$ cat src/rtl/data_cache_wb_param_if.sv
// CPU-side and line-memory-side signal bundle for data_cache_wb_param.
// master = the cache, slave = the core/memory environment driving it.
interface data_cache_wb_param_if #(
    parameter int unsigned ADDR_W     = 32,
    parameter int unsigned LINE_BYTES = 16
);
    localparam int unsigned OFF_W = $clog2(LINE_BYTES);

    logic                      cpu_rd;
    logic                      cpu_wr;
    logic [ADDR_W-1:0]         cpu_addr;
    logic [31:0]               cpu_wdata;
    logic [3:0]                cpu_be;
    logic [31:0]               cpu_rdata;
    logic                      cpu_rvalid;
    logic                      cpu_stall;
    logic                      flush;
    logic                      flush_done;
    logic                      mem_req;
    logic                      mem_we;
    logic [ADDR_W-OFF_W-1:0]   mem_addr;
    logic [8*LINE_BYTES-1:0]   mem_wdata;
    logic [8*LINE_BYTES-1:0]   mem_rdata;
    logic                      mem_rvalid;
    logic                      mem_wack;

    modport master (
        input  cpu_rd, cpu_wr, cpu_addr, cpu_wdata, cpu_be, flush,
        input  mem_rdata, mem_rvalid, mem_wack,
        output cpu_rdata, cpu_rvalid, cpu_stall, flush_done,
        output mem_req, mem_we, mem_addr, mem_wdata
    );

    modport slave (
        output cpu_rd, cpu_wr, cpu_addr, cpu_wdata, cpu_be, flush,
        output mem_rdata, mem_rvalid, mem_wack,
        input  cpu_rdata, cpu_rvalid, cpu_stall, flush_done,
        input  mem_req, mem_we, mem_addr, mem_wdata
    );
endinterface

$ cat src/rtl/data_cache_wb_param.sv
// Direct-mapped write-back/write-allocate L1 data cache with miss FSM and flush.
// Optional DATA_CACHE_PERF_EN adds saturating hit/miss/writeback counters.
module data_cache_wb_param #(
    parameter int unsigned ADDR_W     = 32,
    parameter int unsigned LINE_BYTES = 16,
    parameter int unsigned NUM_SETS   = 4
) (
    input  logic                  clk,
    input  logic                  reset,
    data_cache_wb_param_if.master bus
`ifdef DATA_CACHE_PERF_EN
    ,
    output logic [31:0]           perf_hits,
    output logic [31:0]           perf_misses,
    output logic [31:0]           perf_wbacks
`endif
);
    localparam int unsigned OFF_W  = $clog2(LINE_BYTES);
    localparam int unsigned IDX_W  = $clog2(NUM_SETS);
    localparam int unsigned TAG_W  = ADDR_W - IDX_W - OFF_W;
    localparam int unsigned WORDS  = LINE_BYTES / 4;
    localparam int unsigned WS_W   = (OFF_W > 2) ? OFF_W - 2 : 1;
    localparam int unsigned LINE_W = 8 * LINE_BYTES;
    localparam logic [IDX_W-1:0] LastIdx = IDX_W'(NUM_SETS - 1);

    typedef enum logic [2:0] {
        StIdle, StWb, StFill, StResp, StFlScan, StFlWb, StFlDone
    } state_e;

    state_e            state_q;
    logic [31:0]       data_q [NUM_SETS][WORDS];
    logic [TAG_W-1:0]  tag_q  [NUM_SETS];
    logic [NUM_SETS-1:0] valid_q, dirty_q;
    logic [IDX_W-1:0]  scan_q;

    logic [TAG_W-1:0]  req_tag_q;
    logic [IDX_W-1:0]  req_idx_q;
    logic [WS_W-1:0]   req_ws_q;
    logic              req_rd_q;
    logic [31:0]       req_wdata_q;
    logic [3:0]        req_be_q;

    logic [31:0]       rdata_q;
    logic              rvalid_q, flush_done_q, mem_req_q, mem_we_q;
    logic [TAG_W+IDX_W-1:0] mem_addr_q;
    logic [LINE_W-1:0] mem_wdata_q;

    logic [IDX_W-1:0]  cur_idx, wb_idx;
    logic [TAG_W-1:0]  cur_tag;
    logic [WS_W-1:0]   cur_ws;
    logic              hit, cpu_req;
    logic [LINE_W-1:0] wb_line;
    logic              unused_addr;

    assign cur_idx     = bus.cpu_addr[OFF_W+IDX_W-1:OFF_W];
    assign cur_tag     = bus.cpu_addr[ADDR_W-1:OFF_W+IDX_W];
    assign unused_addr = ^bus.cpu_addr[1:0];

    if (OFF_W > 2) begin : g_ws
        assign cur_ws = bus.cpu_addr[OFF_W-1:2];
    end else begin : g_ws_single
        assign cur_ws = '0;
    end

    assign cpu_req = bus.cpu_rd || bus.cpu_wr;
    assign hit     = valid_q[cur_idx] && (tag_q[cur_idx] == cur_tag);

    // The held request completes in StResp, so the core is released there.
    assign bus.cpu_stall = (state_q == StIdle) ? (bus.flush || (cpu_req && !hit))
                                               : (state_q != StResp);

    assign bus.cpu_rdata  = rdata_q;
    assign bus.cpu_rvalid = rvalid_q;
    assign bus.flush_done = flush_done_q;
    assign bus.mem_req    = mem_req_q;
    assign bus.mem_we     = mem_we_q;
    assign bus.mem_addr   = mem_addr_q;
    assign bus.mem_wdata  = mem_wdata_q;

    function automatic logic [31:0] merge(input logic [31:0] old, input logic [31:0] wd,
                                          input logic [3:0] be);
        logic [31:0] m;
        m = old;
        for (int b = 0; b < 4; b++) begin
            if (be[b]) m[b*8 +: 8] = wd[b*8 +: 8];
        end
        return m;
    endfunction

    always_comb begin
        wb_idx  = (state_q == StFlScan) ? scan_q : cur_idx;
        wb_line = '0;
        for (int w = 0; w < WORDS; w++) wb_line[w*32 +: 32] = data_q[wb_idx][w];
    end

    always_ff @(posedge clk) begin
        if (reset) begin
            state_q      <= StIdle;
            valid_q      <= '0;
            dirty_q      <= '0;
            scan_q       <= '0;
            rdata_q      <= '0;
            rvalid_q     <= 1'b0;
            flush_done_q <= 1'b0;
            mem_req_q    <= 1'b0;
            mem_we_q     <= 1'b0;
            mem_addr_q   <= '0;
            mem_wdata_q  <= '0;
            req_tag_q    <= '0;
            req_idx_q    <= '0;
            req_ws_q     <= '0;
            req_rd_q     <= 1'b0;
            req_wdata_q  <= '0;
            req_be_q     <= '0;
        end else begin
            rvalid_q     <= 1'b0;
            flush_done_q <= 1'b0;
            case (state_q)
                StIdle: begin
                    if (bus.flush) begin
                        state_q <= StFlScan;
                        scan_q  <= '0;
                    end else if (cpu_req && hit) begin
                        if (bus.cpu_rd) begin
                            rdata_q  <= data_q[cur_idx][cur_ws];
                            rvalid_q <= 1'b1;
                        end else if (bus.cpu_be != 4'b0) begin
                            data_q[cur_idx][cur_ws] <= merge(data_q[cur_idx][cur_ws],
                                                             bus.cpu_wdata, bus.cpu_be);
                            dirty_q[cur_idx] <= 1'b1;
                        end
                    end else if (cpu_req) begin
                        req_tag_q   <= cur_tag;
                        req_idx_q   <= cur_idx;
                        req_ws_q    <= cur_ws;
                        req_rd_q    <= bus.cpu_rd;
                        req_wdata_q <= bus.cpu_wdata;
                        req_be_q    <= bus.cpu_be;
                        mem_req_q   <= 1'b1;
                        if (valid_q[cur_idx] && dirty_q[cur_idx]) begin
                            state_q     <= StWb;
                            mem_we_q    <= 1'b1;
                            mem_addr_q  <= {tag_q[cur_idx], cur_idx};
                            mem_wdata_q <= wb_line;
                        end else begin
                            state_q    <= StFill;
                            mem_we_q   <= 1'b0;
                            mem_addr_q <= {cur_tag, cur_idx};
                        end
                    end
                end
                StWb: begin
                    if (bus.mem_wack) begin
                        dirty_q[req_idx_q] <= 1'b0;
                        mem_we_q           <= 1'b0;
                        mem_addr_q         <= {req_tag_q, req_idx_q};
                        state_q            <= StFill;
                    end
                end
                StFill: begin
                    if (bus.mem_rvalid) begin
                        for (int w = 0; w < WORDS; w++) begin
                            data_q[req_idx_q][w] <= bus.mem_rdata[w*32 +: 32];
                        end
                        tag_q[req_idx_q]   <= req_tag_q;
                        valid_q[req_idx_q] <= 1'b1;
                        dirty_q[req_idx_q] <= 1'b0;
                        mem_req_q          <= 1'b0;
                        state_q            <= StResp;
                    end
                end
                StResp: begin
                    if (req_rd_q) begin
                        rdata_q  <= data_q[req_idx_q][req_ws_q];
                        rvalid_q <= 1'b1;
                    end else if (req_be_q != 4'b0) begin
                        data_q[req_idx_q][req_ws_q] <= merge(data_q[req_idx_q][req_ws_q],
                                                             req_wdata_q, req_be_q);
                        dirty_q[req_idx_q] <= 1'b1;
                    end
                    state_q <= StIdle;
                end
                StFlScan: begin
                    if (valid_q[scan_q] && dirty_q[scan_q]) begin
                        state_q     <= StFlWb;
                        mem_req_q   <= 1'b1;
                        mem_we_q    <= 1'b1;
                        mem_addr_q  <= {tag_q[scan_q], scan_q};
                        mem_wdata_q <= wb_line;
                    end else if (scan_q == LastIdx) begin
                        state_q <= StFlDone;
                    end else begin
                        scan_q <= scan_q + 1'b1;
                    end
                end
                StFlWb: begin
                    if (bus.mem_wack) begin
                        dirty_q[scan_q] <= 1'b0;
                        mem_req_q       <= 1'b0;
                        if (scan_q == LastIdx) begin
                            state_q <= StFlDone;
                        end else begin
                            scan_q  <= scan_q + 1'b1;
                            state_q <= StFlScan;
                        end
                    end
                end
                StFlDone: begin
                    valid_q      <= '0;
                    flush_done_q <= 1'b1;
                    state_q      <= StIdle;
                end
                default: state_q <= StIdle;
            endcase
        end
    end

`ifdef DATA_CACHE_PERF_EN
    logic ev_hit, ev_miss, ev_wback;
    assign ev_hit   = (state_q == StIdle) && !bus.flush && cpu_req && hit;
    assign ev_miss  = (state_q == StIdle) && !bus.flush && cpu_req && !hit;
    assign ev_wback = ((state_q == StWb) || (state_q == StFlWb)) && bus.mem_wack;

    always_ff @(posedge clk) begin
        if (reset) begin
            perf_hits   <= '0;
            perf_misses <= '0;
            perf_wbacks <= '0;
        end else begin
            if (ev_hit && (perf_hits != '1))     perf_hits   <= perf_hits + 1'b1;
            if (ev_miss && (perf_misses != '1))  perf_misses <= perf_misses + 1'b1;
            if (ev_wback && (perf_wbacks != '1)) perf_wbacks <= perf_wbacks + 1'b1;
        end
    end
`endif
endmodule

$ cat src/flat_wrapper.sv
// flat-port wrapper written by rule: the top's interface ports become plain ports
module data_cache_wb_param_flat 
#(
    parameter int unsigned ADDR_W     = 32,
    parameter int unsigned LINE_BYTES = 16,
    parameter int unsigned NUM_SETS   = 4
)
  (clk, reset, bus_cpu_rd, bus_cpu_wr, bus_cpu_addr, bus_cpu_wdata, bus_cpu_be, bus_flush, bus_mem_rdata, bus_mem_rvalid, bus_mem_wack, bus_cpu_rdata, bus_cpu_rvalid, bus_cpu_stall, bus_flush_done, bus_mem_req, bus_mem_we, bus_mem_addr, bus_mem_wdata);
  data_cache_wb_param_if #(.ADDR_W(ADDR_W), .LINE_BYTES(LINE_BYTES)) bus_i ();
  input  logic clk;
  input  logic reset;
  input wire logic [$bits(bus_i.cpu_rd)-1:0] bus_cpu_rd;
  input wire logic [$bits(bus_i.cpu_wr)-1:0] bus_cpu_wr;
  input wire logic [$bits(bus_i.cpu_addr)-1:0] bus_cpu_addr;
  input wire logic [$bits(bus_i.cpu_wdata)-1:0] bus_cpu_wdata;
  input wire logic [$bits(bus_i.cpu_be)-1:0] bus_cpu_be;
  input wire logic [$bits(bus_i.flush)-1:0] bus_flush;
  input wire logic [$bits(bus_i.mem_rdata)-1:0] bus_mem_rdata;
  input wire logic [$bits(bus_i.mem_rvalid)-1:0] bus_mem_rvalid;
  input wire logic [$bits(bus_i.mem_wack)-1:0] bus_mem_wack;
  output wire logic [$bits(bus_i.cpu_rdata)-1:0] bus_cpu_rdata;
  output wire logic [$bits(bus_i.cpu_rvalid)-1:0] bus_cpu_rvalid;
  output wire logic [$bits(bus_i.cpu_stall)-1:0] bus_cpu_stall;
  output wire logic [$bits(bus_i.flush_done)-1:0] bus_flush_done;
  output wire logic [$bits(bus_i.mem_req)-1:0] bus_mem_req;
  output wire logic [$bits(bus_i.mem_we)-1:0] bus_mem_we;
  output wire logic [$bits(bus_i.mem_addr)-1:0] bus_mem_addr;
  output wire logic [$bits(bus_i.mem_wdata)-1:0] bus_mem_wdata;
  assign bus_i.cpu_rd = bus_cpu_rd;
  assign bus_i.cpu_wr = bus_cpu_wr;
  assign bus_i.cpu_addr = bus_cpu_addr;
  assign bus_i.cpu_wdata = bus_cpu_wdata;
  assign bus_i.cpu_be = bus_cpu_be;
  assign bus_i.flush = bus_flush;
  assign bus_i.mem_rdata = bus_mem_rdata;
  assign bus_i.mem_rvalid = bus_mem_rvalid;
  assign bus_i.mem_wack = bus_mem_wack;
  assign bus_cpu_rdata = bus_i.cpu_rdata;
  assign bus_cpu_rvalid = bus_i.cpu_rvalid;
  assign bus_cpu_stall = bus_i.cpu_stall;
  assign bus_flush_done = bus_i.flush_done;
  assign bus_mem_req = bus_i.mem_req;
  assign bus_mem_we = bus_i.mem_we;
  assign bus_mem_addr = bus_i.mem_addr;
  assign bus_mem_wdata = bus_i.mem_wdata;
  data_cache_wb_param #(.ADDR_W(ADDR_W), .LINE_BYTES(LINE_BYTES), .NUM_SETS(NUM_SETS)) u_core (.clk(clk), .reset(reset), .bus(bus_i));
endmodule
$ cat config.mk
export PLATFORM = ihp-sg13g2
export DESIGN_NAME = data_cache_wb_param_flat
export DESIGN_NICKNAME = d
export VERILOG_FILES = /design/src/rtl/data_cache_wb_param_if.sv /design/src/rtl/data_cache_wb_param.sv /design/src/flat_wrapper.sv
export SDC_FILE = /design/constraint.sdc
export NUM_CORES = 2
export LEC_CHECK = 0
export BUFFER_PORTS_ARGS = -buffer_cell sg13g2_buf_2
export CAP_MARGIN = 20
export CORE_ASPECT_RATIO = 0.75
export CORE_MARGIN = 20
export CORE_UTILIZATION = 60
export CTS_CLUSTER_SIZE = 5
export DETAILED_ROUTE_END_ITERATION = 16
export PLACE_DENSITY = 0.83
export SYNTH_ARGS = -nofsm -noshare
export SYNTH_HDL_FRONTEND = slang
export SYNTH_SLANG_ARGS = --single-unit
$ cat constraint.sdc
create_clock -name clk -period 3.3 [get_ports clk]
set_input_delay 0.33 -clock clk [delete_from_list [all_inputs] [get_ports clk]]
set_output_delay 0.33 -clock clk [all_outputs]
set_load 0.01 [all_outputs]
$ cat ihp-sg13g2_excerpts/config.mk
# Some lines of ihp-sg13g2/config.mk
# The design's config.mk overrides what is set with ?=.
export DONT_USE_CELLS += \
sg13g2_lgcp_1 \
sg13g2_sighold \
sg13g2_slgcp_1 \
sg13g2_dfrbp_2
export IO_PLACER_V ?= Metal2
export IO_PLACER_H ?= Metal3
export CORE_MARGIN ?= 17.5
export PLACE_DENSITY ?= 0.65
export MIN_ROUTING_LAYER    ?= Metal2
export MAX_ROUTING_LAYER    ?= Metal5
$ cat ihp-sg13g2_excerpts/tech.lef
# Some lines of ihp-sg13g2/lef/sg13g2_tech.lef
LAYER Metal1
  TYPE ROUTING ;
  DIRECTION HORIZONTAL ;
  PITCH 0.42 ;
  WIDTH 0.16 ;
END Metal1
LAYER Metal2
  TYPE ROUTING ;
  DIRECTION VERTICAL ;
  PITCH 0.48 ;
  WIDTH 0.20 ;
END Metal2
LAYER Metal3
  TYPE ROUTING ;
  DIRECTION HORIZONTAL ;
  PITCH 0.42 ;
  WIDTH 0.20 ;
END Metal3
LAYER Metal4
  TYPE ROUTING ;
  DIRECTION VERTICAL ;
  PITCH 0.48 ;
  WIDTH 0.20 ;
END Metal4
LAYER Metal5
  TYPE ROUTING ;
  DIRECTION HORIZONTAL ;
  PITCH 0.42 ;
  WIDTH 0.20 ;
END Metal5
# Some lines of ihp-sg13g2/lef/sg13g2_stdcell.lef
SITE CoreSite
  CLASS CORE ;
  SIZE 0.48 BY 3.78 ;
END CoreSite
$ cat ihp-sg13g2_excerpts/setRC.tcl
# Some lines of ihp-sg13g2/setRC.tcl
# Resistance in kohm and capacitance in pF, per um of wire. Final timing uses extracted values instead.
set_layer_rc -layer Metal2 -resistance 2.53519E-03 -capacitance 1.69121E-04
set_layer_rc -layer Metal3 -resistance 1.54329E-03 -capacitance 1.82832E-04
set_layer_rc -layer Metal4 -resistance 6.31424E-04 -capacitance 1.66454E-04
set_layer_rc -layer Metal5 -resistance 6.84051E-04 -capacitance 8.57431E-05
set_wire_rc -signal -resistance 2.07259E-03 -capacitance 1.73072E-04
set_wire_rc -clock -resistance 2.48603E-03 -capacitance 1.44812E-04
$ cat ihp-sg13g2_excerpts/cells.lib
/* Parts of the Liberty data used for synthesis and timing (excerpt, values as in the source).
   Cells: for some kinds of gate, the type with the most total area after synthesis. It also covers
   part of the worst setup path after synthesis. Delay tables are given for some arcs of that path,
   cut to the rows and columns near its slews and loads. Where several tables fit an arc's edges,
   the slowest sets its delay; tables that set no delay on this path are left out. Further tables
   are examples, with their first few index points only. Everything else is left out. */
/* ihp-sg13g2/lib/sg13g2_stdcell_typ_1p20V_25C.lib */
library (sg13g2_stdcell_typ_1p20V_25C) {
  delay_model : table_lookup;
  capacitive_load_unit (1,pf);
  leakage_power_unit : "1pW";
  time_unit : "1ns";
  voltage_unit : "1V";
  nom_temperature : 25;
  nom_voltage : 1.2;
  operating_conditions (sg13g2_stdcell_typ_1p20V_25C) {
    process : 1;
    temperature : 25;
    voltage : 1.2;
  }
  lu_table_template (TIMING_DELAY_7x7ds1) {
    variable_1 : input_net_transition;
    variable_2 : total_output_net_capacitance;
  }
  power_lut_template (passive_POWER_7x1ds1) {
    variable_1 : input_transition_time;
  }
  cell (sg13g2_a21oi_1) {
    area : 9.072;
    cell_leakage_power : 114.477;
    pin (Y) {
      direction : "output";
      function : "!((A1*A2)+B1)";
      max_capacitance : 0.3;
      timing () {
        related_pin : "A1";
        timing_sense : negative_unate;
        timing_type : combinational;
        cell_rise (TIMING_DELAY_7x7ds1) {
          index_1 ("0.0186, 0.0966, 0.174");
          index_2 ("0.001, 0.0234, 0.039");
          values ( \
            "0.0469102, 0.178703, 0.268736", \
            "0.0726478, 0.211162, 0.301619", \
            "0.0867366, 0.238452, 0.33006" \
          );
        }
      }
    }
    pin (A1) {
      direction : "input";
      capacitance : 0.00301392;
    }
    pin (A2) {
      direction : "input";
      capacitance : 0.00304949;
    }
    pin (B1) {
      direction : "input";
      capacitance : 0.00287829;
    }
  }
  cell (sg13g2_buf_1) {
    area : 7.2576;
    pin (X) {
      direction : "output";
      function : "A";
      max_capacitance : 0.3;
      timing () {
        related_pin : "A";
        timing_sense : positive_unate;
        timing_type : combinational;
        cell_fall (TIMING_DELAY_7x7ds1) {
          index_1 ("0.0186, 0.0966");
          index_2 ("0.001, 0.0234");
          values ( \
            "0.0526983, 0.107891", \
            "0.0854813, 0.142136" \
          );
        }
      }
    }
    pin (A) {
      direction : "input";
      capacitance : 0.00226339;
    }
  }
  cell (sg13g2_buf_16) {
    area : 45.36;
    cell_leakage_power : 1385.39;
    pin (X) {
      direction : "output";
      function : "A";
      max_capacitance : 4.8;
    }
    pin (A) {
      direction : "input";
      capacitance : 0.0170499;
    }
  }
  cell (sg13g2_dfrbpq_1) {
    area : 48.9888;
    cell_leakage_power : 510.516;
    pin (Q) {
      direction : "output";
      function : "IQ";
      max_capacitance : 0.3;
    }
    pin (CLK) {
      direction : "input";
      capacitance : 0.00276968;
      internal_power () {
        rise_power (passive_POWER_7x1ds1) {
          index_1 ("0.0186, 0.0966, 0.174");
          values ( \
            "0.0110468, 0.0106605, 0.0106869" \
          );
        }
      }
    }
    pin (D) {
      direction : "input";
      capacitance : 0.00141962;
    }
    pin (RESET_B) {
      direction : "input";
      capacitance : 0.00508666;
    }
    ff (IQ,IQN) {
      clear : "RESET_B'";
      clocked_on : "CLK";
      next_state : "D";
    }
  }
  cell (sg13g2_mux4_1) {
    area : 38.1024;
    cell_leakage_power : 464.975;
    pin (X) {
      direction : "output";
      function : "(A0*(!S0*!S1))+(A1*(S0*!S1))+(A2*(!S0*S1))+(A3*(S0*S1))";
      max_capacitance : 0.3;
      timing () {
        related_pin : "S0";
        timing_sense : negative_unate;
        timing_type : combinational;
        when : "(A2 * !A3 * S1)";
        cell_fall (TIMING_DELAY_7x7ds1) {
          index_1 ("0.0186, 0.0966");
          index_2 ("0.001, 0.0234");
          values ( \
            "0.194835, 0.275779", \
            "0.234428, 0.315231" \
          );
        }
      }
    }
    pin (A0) {
      direction : "input";
      capacitance : 0.0027824;
    }
    pin (A1) {
      direction : "input";
      capacitance : 0.00275974;
    }
    pin (A2) {
      direction : "input";
      capacitance : 0.00278105;
    }
    pin (A3) {
      direction : "input";
      capacitance : 0.00284281;
    }
    pin (S0) {
      direction : "input";
      capacitance : 0.00824878;
    }
    pin (S1) {
      direction : "input";
      capacitance : 0.00501805;
    }
  }
  cell (sg13g2_o21ai_1) {
    area : 9.072;
    cell_leakage_power : 126.64;
    pin (Y) {
      direction : "output";
      function : "!((A1+A2)*B1)";
      max_capacitance : 0.3;
      timing () {
        related_pin : "A2";
        timing_sense : negative_unate;
        timing_type : combinational;
        cell_rise (TIMING_DELAY_7x7ds1) {
          index_1 ("0.0186, 0.0966, 0.174");
          index_2 ("0.001, 0.0234");
          values ( \
            "0.0584838, 0.216364", \
            "0.0878974, 0.251992", \
            "0.108542, 0.286795" \
          );
        }
      }
    }
    pin (A1) {
      direction : "input";
      capacitance : 0.00337155;
    }
    pin (A2) {
      direction : "input";
      capacitance : 0.0033406;
    }
    pin (B1) {
      direction : "input";
      capacitance : 0.00320963;
    }
  }
  cell (sg13g2_or3_1) {
    area : 12.7008;
    pin (X) {
      direction : "output";
      function : "(A+B+C)";
      max_capacitance : 0.3;
      timing () {
        related_pin : "A";
        timing_sense : positive_unate;
        timing_type : combinational;
        cell_fall (TIMING_DELAY_7x7ds1) {
          index_1 ("0.0186, 0.0966");
          index_2 ("0.001, 0.0234");
          values ( \
            "0.132965, 0.207909", \
            "0.159973, 0.235072" \
          );
        }
      }
    }
    pin (A) {
      direction : "input";
      capacitance : 0.00259423;
    }
    pin (B) {
      direction : "input";
      capacitance : 0.00252763;
    }
    pin (C) {
      direction : "input";
      capacitance : 0.00240308;
    }
  }
  cell (sg13g2_xor2_1) {
    area : 14.5152;
    pin (X) {
      direction : "output";
      function : "(A^B)";
      max_capacitance : 0.3;
      timing () {
        related_pin : "B";
        timing_sense : positive_unate;
        timing_type : combinational;
        when : "!A";
        cell_fall (TIMING_DELAY_7x7ds1) {
          index_1 ("0.0186, 0.0966, 0.174");
          index_2 ("0.001, 0.0234, 0.039");
          values ( \
            "0.0809645, 0.141876, 0.177067", \
            "0.112178, 0.174534, 0.210026", \
            "0.133433, 0.197358, 0.233275" \
          );
        }
      }
    }
    pin (A) {
      direction : "input";
      capacitance : 0.00574527;
    }
    pin (B) {
      direction : "input";
      capacitance : 0.00513561;
    }
  }
}
The excerpt's cells in the synthesized netlist:

Instances and area
* dfrbpq_1: count 892, area 43698.0 µm²
* mux4_1: count 427, area 16269.7 µm²
* a21oi_1: count 343, area 3111.7 µm²
* o21ai_1: count 289, area 2621.8 µm²
* buf_16: count 51, area 2313.4 µm²
* buf_1: count 305, area 2213.6 µm²
* or3_1: count 10, area 127.0 µm²
* xor2_1: count 2, area 29.0 µm²
* other types (29): count 2336, area 29413.4 µm²
* all cells: count 4655, area 99797.6 µm²

Worst setup path after synthesis, arc by arc:

Ideal clock, no wire load.

* path kind: input-to-reg
* input arrival: 0.3300 ns

Arc by arc
* buf_16: pins A->X, transitions rise->rise, input transition 0.0000 ns, fanout 8, load 0.0725 pF, cell delay 0.0611 ns, output arrival 0.3911 ns
* buf_8: pins A->X, transitions rise->rise, input transition 0.0311 ns, fanout 10, load 0.0571 pF, cell delay 0.0839 ns, output arrival 0.4750 ns
* mux4_1: pins S0->X, transitions rise->fall, input transition 0.0419 ns, fanout 2, load 0.0079 pF, cell delay 0.2316 ns, output arrival 0.7066 ns
* xor2_1: pins B->X, transitions fall->fall, input transition 0.0535 ns, fanout 2, load 0.0084 pF, cell delay 0.1153 ns, output arrival 0.8219 ns
* or3_1: pins A->X, transitions fall->fall, input transition 0.0737 ns, fanout 2, load 0.0056 pF, cell delay 0.1674 ns, output arrival 0.9893 ns
* or4_1: pins A->X, transitions fall->fall, input transition 0.0423 ns, fanout 1, load 0.0022 pF, cell delay 0.1991 ns, output arrival 1.1884 ns
* buf_1: pins A->X, transitions fall->fall, input transition 0.0399 ns, fanout 3, load 0.0085 pF, cell delay 0.0803 ns, output arrival 1.2687 ns
* o21ai_1: pins A2->Y, transitions fall->rise, input transition 0.0368 ns, fanout 1, load 0.0039 pF, cell delay 0.0857 ns, output arrival 1.3544 ns
* buf_4: pins A->X, transitions rise->rise, input transition 0.0772 ns, fanout 5, load 0.0206 pF, cell delay 0.1183 ns, output arrival 1.4728 ns
* buf_4: pins A->X, transitions rise->rise, input transition 0.0399 ns, fanout 10, load 0.0423 pF, cell delay 0.1161 ns, output arrival 1.5889 ns
* buf_8: pins A->X, transitions rise->rise, input transition 0.0589 ns, fanout 10, load 0.0312 pF, cell delay 0.0873 ns, output arrival 1.6762 ns
* nand3_1: pins B->Y, transitions rise->fall, input transition 0.0307 ns, fanout 1, load 0.0030 pF, cell delay 0.0698 ns, output arrival 1.7460 ns
* a21oi_1: pins A1->Y, transitions fall->rise, input transition 0.0576 ns, fanout 1, load 0.0014 pF, cell delay 0.0623 ns, output arrival 1.8083 ns

* data arrival time: 1.8083 ns
* data required time: 3.1738 ns
* slack: 1.3655 ns

==> impl_metrics.ini <==
[placement]
hpwl_um = 208000
io_buffers = 393
dp_slack_ps = 66.2
gp_congestion = 0.608
placed_area_sq_um = 107000

[clock_network]
cts_buffer_depth = 4
clk_latency_ps = 420
postCtsSetupRepairBufs = 0
ctsHoldBuffers = 0
clockRootBuffer = buf_16
cts.repair.resized = 0
cts_made_buffers = 228
cts.sinks = 892
clk_pin_slew_ps = 20
h-tree-depth = 5
tritoncts = built

[grt]
grt_first_pass_wirelength_um = 379000
grt_max_degree = 17
grt_antenna_before_repair = 2
grt_pass1_vias = 43600
grt_usage_pct = 16.7
grt-ovfl-total = 0

[detailed_routing]
post_drt_wl_per_cell_um = 43.4
drt_iter0_drc = 3812
via_count = 44900
drc = 0
wl_um = 270000
vias_per_cell = 7.22
dr.pass1.iters = 5
ant_nets = 0

[critical_path]
crit_path_max_fanout = 8
crit_start = u_core.req_be_q[3]
timing.rr.start = u_core.req_be_q[3]
crit_buf_inv = 3
crit_chain = nor4_1 > nor4_2 > nor2b_1 > nand2b_1 > buf_8 > buf_4 > buf_2 > nor2_1 > a21oi_1 > o21ai_1 > mux2_1
cp-end-kind = register
critPathRequiredTime_ps = 3600
crit_path_max_incr_delay_ps = 560
critPathKind = register to register
cpMaxStageDelayCell = nor2b_1
worstPathArrival_ps = 3400
crit_family = simple AND/OR/NAND/NOR gates
critPathLaunchType = register

[sta]
fin_tns_setup_ps = 0
finalCriticalPeriod_ps = 3110
slew_headroom_pct = 67.1
hold_viol_final = 0
clock_skew_ps = 14.7
tightestPinTransition_ps = 825
final-max-slew-violation-count = 0
fmax_mhz = 322
rsz0062_at_grt = no
finalCritPeriodShare_pct = 94.1
drv_fanout = 1
worst_slack_ps = 195
setup_viol = 0

[floorplan]
fp.dieW_um = 511
core_area_sq_um = 164000
n_tap_cell = 0
pin_count = 396
dieArea_sq_um = 201000
dieHeight_um = 393
placementRows = 92
start_util_pct = 61.0

[logic_synthesis]
synth-seq-cells = 892
synth-simple-area-share_pct = 9.03
syn-cell-area_sq_um = 99800
yosysWarningCount = 1
synthMuxAreaShare_pct = 31.2
syn_avg_cell_area_sq_um = 21.4
synthDistinctLibCells = 37
seq_area_frac_synth_pct = 43.8
synth_comb_area_leader = multiplexers
synthCells = 4655
synth_xor_area_share_pct = 0.204
synth-compound-area-share_pct = 7.73

[job]
max_cap_viol_count = 0

[layout]
nFillCells = 6450
fin_area_sq_um = 118000
fin_util_pct = 72.3
fin_nets = 6409
drive_gt1_share_pct = 12.4
areaGrowthSynthToFinish_pct = 18.6

[pwr]
peakVddDrop_v = 0.0188
p_leak_nw = 3800
power-per-cell-area_nw_per_um2 = 386

[min_path]
holdCritStartpoint = bus_mem_wack
worstHoldPathType = input port to register

[status]
violations = max-fanout violations
status = finished, violations left
## layer usage
layer | share of wire, % | global-route usage (%) | wire (um)
Metal4 | 7.8 | 1.33 | 21100
Metal3 | 47 | 28.3 | 126000
Metal2 | 45 | 38.2 | 121000
Metal5 | 0.64 | 0.0760 | 1720
## path summary, 6_finish.rpt
path	cells past startpoint	end	slack [ps]
setup / recovery	11	u_core.data_q[3][122]	190
hold / removal	3	u_core.state_q[0]	180
setup reg to reg	11	u_core.data_q[3][122]	190
hold reg to reg	2	u_core.bus.mem_addr[25]	290
## state kept, by name (all words and copies together), names as in the netlist, 4 cells and up, named ones only
| name | count |
|---|---|
| u_core.bus.cpu_rdata | 32 |
| u_core.bus.mem_addr | 28 |
| u_core.bus.mem_wdata | 128 |
| u_core.data_q | 512 |
| u_core.dirty_q | 4 |
| u_core.req_be_q | 4 |
| u_core.req_tag_q | 26 |
| u_core.req_wdata_q | 32 |
| u_core.tag_q | 104 |
| u_core.valid_q | 4 |
## power by group
part,total [mW],internal [mW],switching [mW]
registers,20.7,18.7,2.00
clock network,14.9,10.6,4.31
logic,10.0,5.27,4.73
total,45.7,34.6,11.0
## cell families (layout without fill, tap and decap cells)
family | count (synthesis) | after routing
flip-flops | 892 | 892
AO/OA/AOI/OAI | 804 | 804
other | 1 | 894
buffers and inverters | 653 | 1325
XOR/XNOR | 14 | 14
multiplexers | 1249 | 1249
AND/OR/NAND/NOR | 1042 | 1042
## final cells by class
type	count	area [sq um]	area share, %
diodes	2	10.9	0.00920
inverters	40	223	0.189
repair buffers	1043	8850	7.48
flip-flops and latches	892	43700	36.9
multi-input cells	3109	48100	40.7
tie cells	892	6470	5.47
clock buffers	242	11000	9.26
## worst reg2reg max path, stage by stage, from the launching register on
cell and delay [ps]:
dfrbpq_1 340, nor4_1 260, nor4_2 400, nor2b_1 560, nand2b_1 400, buf_8 180
buf_4 110, buf_2 150, nor2_1 120, a21oi_1 80, o21ai_1 220, mux2_1 170
## synthesized netlist by cell type (all sizes together)
master,number,area (sq um)
nor2b,186,1690
a21oi,343,3110
dfrbpq,892,43700
nand2b,58,526
tiehi,1,7.26
a22oi,140,1520
or4,4,58.1
mux2,822,14900
inv,40,223
xor2,2,29.0
a221oi,28,406
and3,15,191
or3,10,127
or2,25,227
nand3,184,1670
nor2,208,1520
buf,613,7760
nand4,7,76.2
nand2,196,1420
xnor2,12,174
mux4,427,16300
nand3b,3,38.1
a21o,4,50.8
nor4,15,207
and4,4,58.1
and2,58,526
o21ai,289,2620
nor3,69,677
## layout by cell type (no fill, tap or decap), types with 7 or more instances in the layout
cell type  Yosys  final
dfrbpq_1     892    892
tiehi          1    892
mux2_1       822    822
buf_1        305    531
buf_2        145    472
mux4_1       427    427
a21oi_1      343    343
o21ai_1      289    289
buf_16        51    241
nor2_1       205    205
nand2_1      196    196
nor2b_1      185    185
nand3_1      184    184
a22oi_1      140    140
nor3_1        62     62
nand2b_1      58     58
and2_1        58     58
inv_1         37     37
a221oi_1      28     28
or2_1         25     25
buf_4         80     25
buf_8         32     16
and3_1        15     15
xnor2_1       12     12
nor4_1        11     11
or3_1         10     10
nand4_1        7      7
nor3_2         7      7
## stage by stage
step | cells | power (mW) | hold WS (ps)
6_report | 6220 | 45.7 | 182
5_1_grt | 6218 | 46.6 | 88.8
4_1_cts | 6218 | 45.2 | 76.6
3_5_place_dp | 5976 | 30.3 | 287
3_3_place_gp | 5976 | 29.9 | 281
2_1_floorplan | 5546 | 27.3 | 271
Note: power is estimated with default switching activity, not from simulation.
